$ cat config.mk
export PLATFORM = ihp-sg13g2
export DESIGN_NAME = wb_stage
export DESIGN_NICKNAME = d
export VERILOG_FILES = /design/src/rtl/pipeline_pkg.sv /design/src/rtl/load_extend.sv /design/src/rtl/wb_stage.sv
export SDC_FILE = /design/constraint.sdc
export NUM_CORES = 1
export LEC_CHECK = 0
export ABC_AREA = 1
export BUFFER_PORTS_ARGS = -buffer_cell sg13g2_buf_2
export CAP_MARGIN = 15
export CORE_ASPECT_RATIO = 0.6
export CORE_MARGIN = 24
export CORE_UTILIZATION = 35
export DETAILED_ROUTE_END_ITERATION = 10
export GPL_ROUTABILITY_DRIVEN = 0
export HOLD_SLACK_MARGIN = 0.15
export PLACE_DENSITY = 0.61
export SKIP_LAST_GASP = 1
export SLEW_MARGIN = 15
export SYNTH_ARGS = -nofsm -noshare
export SYNTH_HDL_FRONTEND = slang
export SYNTH_SLANG_ARGS = --single-unit
export TNS_END_PERCENT = 100
$ cat constraint.sdc
create_clock -name clk -period 1 [get_ports clk]
set_input_delay 0.1 -clock clk [delete_from_list [all_inputs] [get_ports clk]]
set_output_delay 0.1 -clock clk [all_outputs]
set_load 0.02 [all_outputs]
$ cat src/rtl/pipeline_pkg.sv
// Shared pipeline types: register-file writeback bundle, memory-stage bundle,
// load encodings and writeback-stage FSM states.
package pipeline;

    localparam int unsigned XLEN = 32;

    typedef struct packed {
        logic [4:0]      rd_addr;
        logic [XLEN-1:0] data;
    } writeback_signals;

    typedef struct packed {
        logic [4:0]      rd_addr;
        logic [XLEN-1:0] result;
        logic            is_load;
        logic [2:0]      funct3;
        logic [1:0]      byte_off;
    } memory_signals;

    typedef enum logic [2:0] {
        LB  = 3'b000,
        LH  = 3'b001,
        LW  = 3'b010,
        LBU = 3'b100,
        LHU = 3'b101
    } load_funct3_e;

    typedef enum logic {
        StIdle,
        StLoadWait
    } wb_state_e;

endpackage

$ cat src/rtl/load_extend.sv
// Load data alignment: picks the addressed byte/halfword from a naturally
// aligned read word and sign- or zero-extends it to XLEN.
module load_extend
    import pipeline::*;
(
    input  logic [XLEN-1:0] word,
    input  logic [2:0]      funct3,
    input  logic [1:0]      byte_off,
    output logic [XLEN-1:0] data
);

    logic [7:0]  byte_sel;
    logic [15:0] half_sel;

    always_comb begin
        byte_sel = word[{byte_off, 3'b000} +: 8];
        // Halfword lane depends only on byte_off[1]; misalignment is handled upstream.
        half_sel = word[{byte_off[1], 4'b0000} +: 16];
        data     = word;
        case (funct3)
            LB:      data = {{(XLEN-8){byte_sel[7]}}, byte_sel};
            LBU:     data = {{(XLEN-8){1'b0}}, byte_sel};
            LH:      data = {{(XLEN-16){half_sel[15]}}, half_sel};
            LHU:     data = {{(XLEN-16){1'b0}}, half_sel};
            default: data = word;
        endcase
    end

endmodule

$ cat src/rtl/wb_stage.sv
// Writeback stage: retires one instruction per handshake, waits (bounded) for
// load data, and emits a one-cycle register-file write request.
module wb_stage
    import pipeline::*;
#(
    parameter int unsigned LOAD_TIMEOUT = 16
) (
    input  logic             clk,
    input  logic             rst_n,
    input  logic             mem_valid,
    output logic             mem_ready,
    input  memory_signals    signals_in,
    input  logic             dmem_rvalid,
    input  logic [XLEN-1:0]  dmem_rdata,
    output writeback_signals signals_out,
    output logic             load_err
);

    localparam int unsigned CntW = $clog2(LOAD_TIMEOUT + 1);

    wb_state_e        state_q, state_d;
    logic [CntW-1:0]  cnt_q, cnt_d;
    logic [4:0]       rd_q, rd_d;
    logic [2:0]       funct3_q, funct3_d;
    logic [1:0]       off_q, off_d;
    writeback_signals out_q, out_d;
    logic             err_q, err_d;
    logic [XLEN-1:0]  ext_data;

    load_extend u_load_extend (
        .word     (dmem_rdata),
        .funct3   (funct3_q),
        .byte_off (off_q),
        .data     (ext_data)
    );

    always_comb begin
        state_d   = state_q;
        cnt_d     = cnt_q;
        rd_d      = rd_q;
        funct3_d  = funct3_q;
        off_d     = off_q;
        out_d     = '0;
        err_d     = err_q;
        mem_ready = (state_q == StIdle);
        unique case (state_q)
            StIdle: begin
                if (mem_valid) begin
                    if (signals_in.is_load) begin
                        rd_d     = signals_in.rd_addr;
                        funct3_d = signals_in.funct3;
                        off_d    = signals_in.byte_off;
                        cnt_d    = '0;
                        state_d  = StLoadWait;
                    end else begin
                        out_d.rd_addr = signals_in.rd_addr;
                        out_d.data    = signals_in.result;
                    end
                end
            end
            StLoadWait: begin
                // A response in the final wait cycle still beats the timeout.
                if (dmem_rvalid) begin
                    out_d.rd_addr = rd_q;
                    out_d.data    = ext_data;
                    state_d       = StIdle;
                end else begin
                    cnt_d = cnt_q + CntW'(1);
                    if (cnt_q == CntW'(LOAD_TIMEOUT - 1)) begin
                        err_d   = 1'b1;
                        state_d = StIdle;
                    end
                end
            end
            default: state_d = StIdle;
        endcase
    end

    always_ff @(posedge clk or negedge rst_n) begin
        if (!rst_n) begin
            state_q  <= StIdle;
            cnt_q    <= '0;
            rd_q     <= '0;
            funct3_q <= '0;
            off_q    <= '0;
            out_q    <= '0;
            err_q    <= 1'b0;
        end else begin
            state_q  <= state_d;
            cnt_q    <= cnt_d;
            rd_q     <= rd_d;
            funct3_q <= funct3_d;
            off_q    <= off_d;
            out_q    <= out_d;
            err_q    <= err_d;
        end
    end

    assign signals_out = out_q;
    assign load_err    = err_q;

endmodule

**Yosys cells after proc, flatten, opt, wreduce, memory -nomap -nowiden**

Index checks and enable logic that the tools add are counted.

- Register bits: 54
- Input bits: 79
- Output and inout bits: 39

- Add/sub/neg operators: 1
- Equality and inequality tests: 7
- Shifts and indexed selects: 2
- Mux-type cells: 14
- Bitwise operators: 2
- Reduce and logical (&&, ||, !) cells: 4

Operator list:

| kind | number |
|---|---|
| 32-bit case mux with 4 select lines | 1 |
| 37-bit 2-to-1 mux | 3 |
| 37-bit case mux with 2 select lines | 1 |
| 32-bit by 6-bit variable part select with 16-bit output | 1 |
| 32-bit by 6-bit variable part select with 8-bit output | 1 |
| 5-bit 2-to-1 mux | 3 |
| 5-bit case mux with 2 select lines | 1 |
| 3-bit AND reduction | 3 |
| 3-bit equality test, second input constant | 2 |
| 5-bit by 1-bit adder with 5-bit output, second input constant | 1 |
| 5-bit by 4-bit equality test with 1-bit output, second input constant | 1 |
| 1-bit 2-to-1 mux | 4 |
| 2-bit != test, second input constant | 2 |
| 3-bit by 1-bit equality test with 1-bit output, second input constant | 1 |
| 3-bit logical NOT | 1 |
| 2-bit by 1-bit != test with 1-bit output, second input constant | 1 |
| 1-bit inverter | 2 |
| 1-bit case mux with 2 select lines | 1 |

**Logic depth before layout (Yosys ltp)**

Gate-level depths: netlist of run 1.

- Depth in word-level cells: 4
- Gate-level depth with buffers: 11
- Gate-level depth less buffers: 9

**Cells and area by module**

Synthesis of run 1 repeated with hierarchy kept, for this count alone.

- Cell total of the unflattened synthesis: 363
- Area, all modules: 5426.9 um^2

Modules (own cells, without submodules):

| module | instances | cells each | area an instance (um^2) |
|---|---|---|---|
| wb_stage | 1 | 231 | 4222.1 |
| load_extend | 1 | 132 | 1204.8 |

**Worst setup path before layout of run 1**

Ideal clock, no wire load.

- Path kind: register -> register
- From: register funct3_q[1]
- To: register out_q (netlist bit signals_out[15])
- Setup time: 0.130 ns
- Data arrival time: 0.894 ns
- Slack: -0.024 ns
- Cell stages (with the launch flop): 10
- Buffers on the path: 2
- Cells stage by stage: dfrbpq_1 > buf_8 > nor3_2 > nand2_1 > nand2_1 > nand2_2 > buf_4 > nand2_1 > nand2_1 > o21ai_1

RTL lines:

| item | line | RTL |
|---|---|---|
| from (decl) | wb_stage.sv:24 | `logic [2:0] funct3_q, funct3_d;` |
| from (signal assigned) | wb_stage.sv:92 | `funct3_q <= funct3_d;` |
| to (signal assigned) | wb_stage.sv:94 | `out_q <= out_d;` |
| to (decl) | wb_stage.sv:26 | `writeback_signals out_q, out_d;` |

==> results of run 1 <==
-- layout make-up --
type	count	area [um^2]
Timing Repair Buffer	217	2460
Fill cell	828	6460
Clock buffer	9	212
Clock inverter	2	10.9
Inverter	43	240
Sequential cell	54	2650
Multi-Input combinational cell	250	2120
-- power by group --
part | total (mW) | switching [mW] | internal (mW)
combinational | 1.32 | 0.683 | 0.639
clock | 1.19 | 0.523 | 0.668
sequential | 3.37 | 0.0871 | 3.28
-- stage by stage --
| stage | hold slack [ns] | power [mW] | setup WS [ns] | util (%) |
|---|---|---|---|---|
| final | 0.183 | 5.88 | 0.0443 | 54.4 |
| after global routing | 0.174 | 6.14 | -0.0226 | 54.4 |
| after CTS | 0.181 | 5.86 | 0.00388 | 53.4 |
| after detailed placement | 0.271 | 4.55 | -0.00920 | 46.8 |
| after global placement | 0.264 | 4.53 | -0.00654 | 46.8 |
| after floorplan | 0.181 | 3.99 | 0.000319 | - |
-- logic make-up after synthesis --
kind of cell	Yosys count
AO/OA/AOI/OAI	61
multiplexers	5
AND/OR/NAND/NOR	184
buffers and inverters	61
flip-flops	54
-- what timing repair did --
action / CTS / global route
hold buffers: 43 / 0
pin swaps: 1 / 6
resized for setup: 2 / 27
setup endpoints to repair: 16 / 42
setup buffers: 0 / 2
endpoints found under the hold margin: 48 / 0
-- worst max-delay path: stages (launching register included) --
cell      delay, ns
dfrbpq_2       0.20
inv_2          0.05
nand2_2        0.05
nand2_2        0.04
and2_1         0.10
nand2_2        0.12
buf_2          0.13
nand3_1        0.05
nand2_1        0.06
nand2_1        0.03
-- flip-flops by register name, indices dropped and copies added (netlist names) --
register	flops
off_q	2
signals_out	37
rd_q	5
state_q	1
cnt_q	5
load_err	1
funct3_q	3
-- routing by layer --
metal | vias up | share of wire, % | global-route usage, % | wire [um]
Metal5 | - | 0 | 0 | 0
Metal4 | 0 | 1.8 | 0.141 | 265
Metal3 | 38 | 52 | 12.9 | 7690
Metal2 | 1322 | 46 | 14.0 | 6780
Metal1 | 1622 | - | - | -
-- cell usage in the layout, fill, tap and decap left out --
cell,synthesis,final
dlygate4sd3_1,0,43
nor2_2,1,2
mux2_1,5,5
a221oi_1,1,1
buf_2,2,130
dfrbpq_1,54,49
inv_1,42,42
nand2_1,140,131
nand3_1,21,21
o21ai_1,35,35
a22oi_1,9,9
and2_1,1,1
inv_2,1,3
nor3_1,4,3
nor2b_1,1,1
nor2_1,11,10
a21o_1,1,1
nand2_2,1,10
buf_8,1,23
nand2b_1,2,2
dfrbpq_2,0,5
buf_1,13,26
buf_4,2,4
a21oi_1,15,15
nand4_1,1,1
nor3_2,1,2
-- worst paths after layout --
kind	cells past startpoint	endpoint	start	slack, ns
worst max-delay path	9	signals_out[26]$_DFF_PN0_	off_q[1]$_DFFE_PN0P_	0.04
worst min-delay path	1	signals_out[17]$_DFF_PN0_	rst_n	0.18
worst max register to register	9	signals_out[26]$_DFF_PN0_	off_q[1]$_DFFE_PN0P_	0.04
worst min register to register	1	load_err$_DFFE_PN0P_	load_err$_DFFE_PN0P_	0.28
max in group asynchronous	3	signals_out[9]$_DFF_PN0_	rst_n	0.49
min in group clk	4	cnt_q[1]$_DFFE_PN0P_	mem_valid	0.20
==> impl_metrics.toml, run 1 <==
[hold_path]
hold_class = "input port to async pin"

[clock_tree]
cts_tree = "built"
cts.reportedPaths.clkPinSlew_ns = 0.03
cts.htree.levels = 3
clock-sinks = 54
clk_latency_ns = 0.18
numCtsBuffers = 9
cts-root-buf = "buf_8"
cts.path.max_buffers = 2

[sta]
post-route-min-period_ns = 0.956
fin_setup_tns_ns = 0
final_max_slew_viol_count = 0
relSlewSlack_pct = 90.3
drv_fanout = 0
fin_crit_sh_pct = 95.6
fmax_mhz = 1050
rsz0062_at_grt = "true"
worst_slew_pin_slew_ns = 0.244
setup_violations = 0
clock_skew_ns = 0.00355
hold_violations = 0

[yosys]
synth-compound-area-share_pct = 11.3
mappedNetlistNets = 444
ys.flop_type = "dfrbpq_1"
synthMostInstantiatedCell = "nand2_1"
ys_ff_latch = 54
synth-xor-area-share_pct = 0
yosys-mux-area-fraction_pct = 1.77
synth_comb_area_leader = "simple AND/OR/NAND/NOR gates"
synth_cell_type_count = 24
synth.top_cell.area_share_pct = 51.6
yosys-top-cells-area = "dfrbpq_1 (52%), nand2_1 (20%), o21ai_1 (6.2%)"
yosys.area_share.simple_pct = 27.5
synth_top_cell_by_area = "dfrbpq_1"
syn_avg_cell_area_um2 = 14.0
seq_area_frac_synth_pct = 51.6
netlist_instances = 365
synth_warnings = 1
synth_top_cells_by_count = "nand2_1 (140), dfrbpq_1 (54), inv_1 (42)"
synth_area_um2 = 5120

[die]
taps = 0
die_area_um2 = 28900
die_y_um = 142
die_w_um = 204
std_cell_rows = 24
io_pins = 118
core_area_um2 = 14200
initial_core_util_pct = 36.2

[route]
vias = 2982
routed_wl_um = 14700
avgViaCountPerCell = 5.19
ant_nets = 0
drt_pass1_iterations = 4
drc = 0
drt_iter0_markers = 134
wire_per_inst_um = 25.6

[place]
hpwl_um = 12200
placed_cell_area_um2 = 6620
port_buffers = 117
place_inst = 519

[global_route]
grt_max_degree = 9
track_usage_pct = 6.73
grt_pass1_vias = 3221
overflow = 0
grt_pass1_wl_um = 21300
antenna_found_initial = 0

[cells_and_area]
drive_gt1_share_pct = 31.1
stdcell_count = 575
nets = 654
fin_area_um2 = 7700
n_antenna_cell = 0
area_delta_synth_final_pct = 50.2

[worst_setup_path]
crit_type = "flop to flop"
cp.arrival_ns = 1.02
path_max_fanout = 5
cp.required_ns = 1.07
critPathLaunchType = "flop"
end_kind = "flop"

[power]
p_per_area_nw_per_um2 = 765
max-vdd-ir-drop_v = 0.0223
p_leak_nw = 457

[job]
max-cap-violations = 0

[status]
status = "complete, no violations"
Note: power is estimated with default switching activity, not from simulation.
==> run 2, diff against run 1 <==
--- a/config.mk
+++ b/config.mk
@@ -5,7 +5,6 @@
 export SDC_FILE = /design/constraint.sdc
 export NUM_CORES = 1
 export LEC_CHECK = 0
-export ABC_AREA = 1
 export BUFFER_PORTS_ARGS = -buffer_cell sg13g2_buf_2
 export CAP_MARGIN = 15
 export CORE_ASPECT_RATIO = 0.6
@@ -14,7 +13,7 @@
 export DETAILED_ROUTE_END_ITERATION = 10
 export GPL_ROUTABILITY_DRIVEN = 0
 export HOLD_SLACK_MARGIN = 0.15
-export PLACE_DENSITY = 0.61
+export PLACE_DENSITY = 0.58
 export SKIP_LAST_GASP = 1
 export SLEW_MARGIN = 15
 export SYNTH_ARGS = -nofsm -noshare
==> constraint.sdc (replaced) <==
create_clock -name clk -period 1.1 [get_ports clk]
set_input_delay 0.11 -clock clk [delete_from_list [all_inputs] [get_ports clk]]
set_output_delay 0.11 -clock clk [all_outputs]
set_load 0.02 [all_outputs]
==> impl_metrics.toml, run 2 <==
[status]
status = "complete, no violations"

[yosys]
ys_ff_latch = 54
ys.flop_type = "dfrbpq_1"
netlist_instances = 312
synth_top_cells_by_count = "a22oi_1 (54), dfrbpq_1 (54), nand2_1 (38)"
synth_cell_type_count = 28
seq_area_frac_synth_pct = 49.8
yosys-top-cells-area = "dfrbpq_1 (50%), a22oi_1 (11%), mux2_1 (6.1%)"
syn_avg_cell_area_um2 = 17.0
synth_warnings = 1
mappedNetlistNets = 391
synth_area_um2 = 5320
synth.top_cell.area_share_pct = 49.8
synth_top_cell_by_area = "dfrbpq_1"

[cells_and_area]
nets = 591
mostFrequentLayoutCells = "buf_2 (129), a22oi_1 (54), dfrbpq_1 (54)"
regArea_um2 = 2650
largest_register_ffs = 37
num-fill-cells = 826
fin_area_um2 = 7510
drive_gt1_share_pct = 29.1
multiInputGateArea_um2 = 2320
n_antenna_cell = 0
area_delta_synth_final_pct = 41.3
layout_commonest_cell = "buf_2"

[place]
place_ws_ns = 0.0423
hpwl_um = 12800
port_buffers = 117
placed_cell_area_um2 = 6550

[sta]
hold_ws_ns = 0.162
setup_slack_ns = 0.0541
setup_violations = 0
rsz0062_at_grt = "true"
hold_violations = 0
drv_fanout = 0
worst_slew_pin_slew_ns = 0.278
final_max_slew_viol_count = 0
fmax_mhz = 956
relSlewSlack_pct = 88.9
post-route-min-period_ns = 1.05
fin_crit_sh_pct = 95.1
clock_skew_ns = 0.00469

[clock_tree]
postCtsSetupBuffers = 0
clock-sinks = 54
cts_tree = "built"
clk_latency_ns = 0.18
cts.path.max_buffers = 2
cts-root-buf = "buf_8"
cts.htree.levels = 3
numCtsBuffers = 9
cts.reportedPaths.clkPinSlew_ns = 0.03

[power]
p_leak_nw = 485
finalPower_mw = 5.42
p_per_area_nw_per_um2 = 721
max-vdd-ir-drop_v = 0.0114

[worst_setup_path]
crit_chain = "nor2b_2, buf_2, buf_2, nand2_1, a221oi_1, or2_1"
cp_slowest_cell = "dfrbpq_1"
critPathLaunchType = "flop"
cp.arrival_ns = 1.11
crit_top_cell = "buf_2"
cp.required_ns = 1.16
cp_slowest_stage_delay_ns = 0.23
path_max_fanout = 8
crit_type = "flop to flop"
end_kind = "flop"

[die]
die_area_um2 = 29700
io_pins = 118
core_area_um2 = 14400
initial_core_util_pct = 36.9
taps = 0
die_y_um = 143
die_w_um = 207
std_cell_rows = 24

[route]
wire_per_inst_um = 31.2
drc = 0
vias = 2932
drt_pass1_iterations = 5
routed_wl_um = 16000
avgViaCountPerCell = 5.73
ant_nets = 0
drt_iter0_markers = 180

[global_route]
grt_pass1_wl_um = 23000
overflow = 0
grt_pass1_vias = 3263
grt_max_degree = 9
antenna_found_initial = 0
track_usage_pct = 7.03

[job]
max-cap-violations = 0

[hold_path]
hold_class = "input port to flop"
[run 2: layer usage]
| layer | vias to the layer above | global-route usage (%) | routed length, um |
|---|---|---|---|
| Metal4 | 0 | 0.0765 | 265 |
| Metal2 | 1321 | 14.7 | 7360 |
| Metal3 | 54 | 13.4 | 8340 |
| Metal1 | 1557 | - | - |
| Metal5 | - | 0 | 0 |
[run 2: critical path: cells and delay by family, from the launching register on]
kind,cells,cell delay (ns)
AND/OR/NAND/NOR,3,0.28
buffers and inverters,2,0.28
AO/OA/AOI/OAI,1,0.15
flip-flops,1,0.23
[run 2: cells by family (layout without fill, tap and decap cells)]
kind of cell	after synthesis	count (layout)	share of synthesized area, %
compound gates	80	80	16.9
xor+xnor	2	2	0.546
buf+inv	36	236	6.66
flops	54	54	49.8
mux	18	18	6.15
simple gates	122	122	19.9
[run 2: repair_timing]
action                     CTS  global route
gates resized for setup      0             8
hold buffers                44             0
setup endpoints to repair    0            28
hold endpoints to repair    39             0
[run 2: area by class of cell]
| type | instances | share of cell area, % |
|---|---|---|
| Multi-Input combinational cell | 222 | 30.9 |
| Sequential cell | 54 | 35.2 |
| Clock inverter | 2 | 0.145 |
| Inverter | 10 | 0.725 |
| Clock buffer | 9 | 2.83 |
| Timing Repair Buffer | 215 | 30.2 |
[run 2: power breakdown]
part,internal (mW),switching [mW]
Combinational,0.603,0.611
Sequential,3.00,0.109
Clock,0.608,0.482
[run 2: final timing paths]
check	startpoint	end	slack (ns)	depth (start not counted)
setup / recovery	state_q$_DFF_PN0_	signals_out[12]$_DFF_PN0_	0.05	6
hold reg to reg	load_err$_DFFE_PN0P_	load_err$_DFFE_PN0P_	0.28	1
max in group asynchronous	rst_n	signals_out[26]$_DFF_PN0_	0.60	3
hold / removal	dmem_rdata[25]	signals_out[25]$_DFF_PN0_	0.16	3
setup reg to reg	state_q$_DFF_PN0_	signals_out[12]$_DFF_PN0_	0.05	6
min in group asynchronous	rst_n	rd_q[3]$_DFFE_PN0P_	0.21	2
[run 2: through the flow]
step	setup TNS [ns]	utilization [%]	instances
final	0	52.1	512
after global placement	0	45.5	457
after global routing	-0.000116	52.1	512
after CTS	0	52.0	512
after floorplan	0	-	312
after detailed placement	0	45.5	457
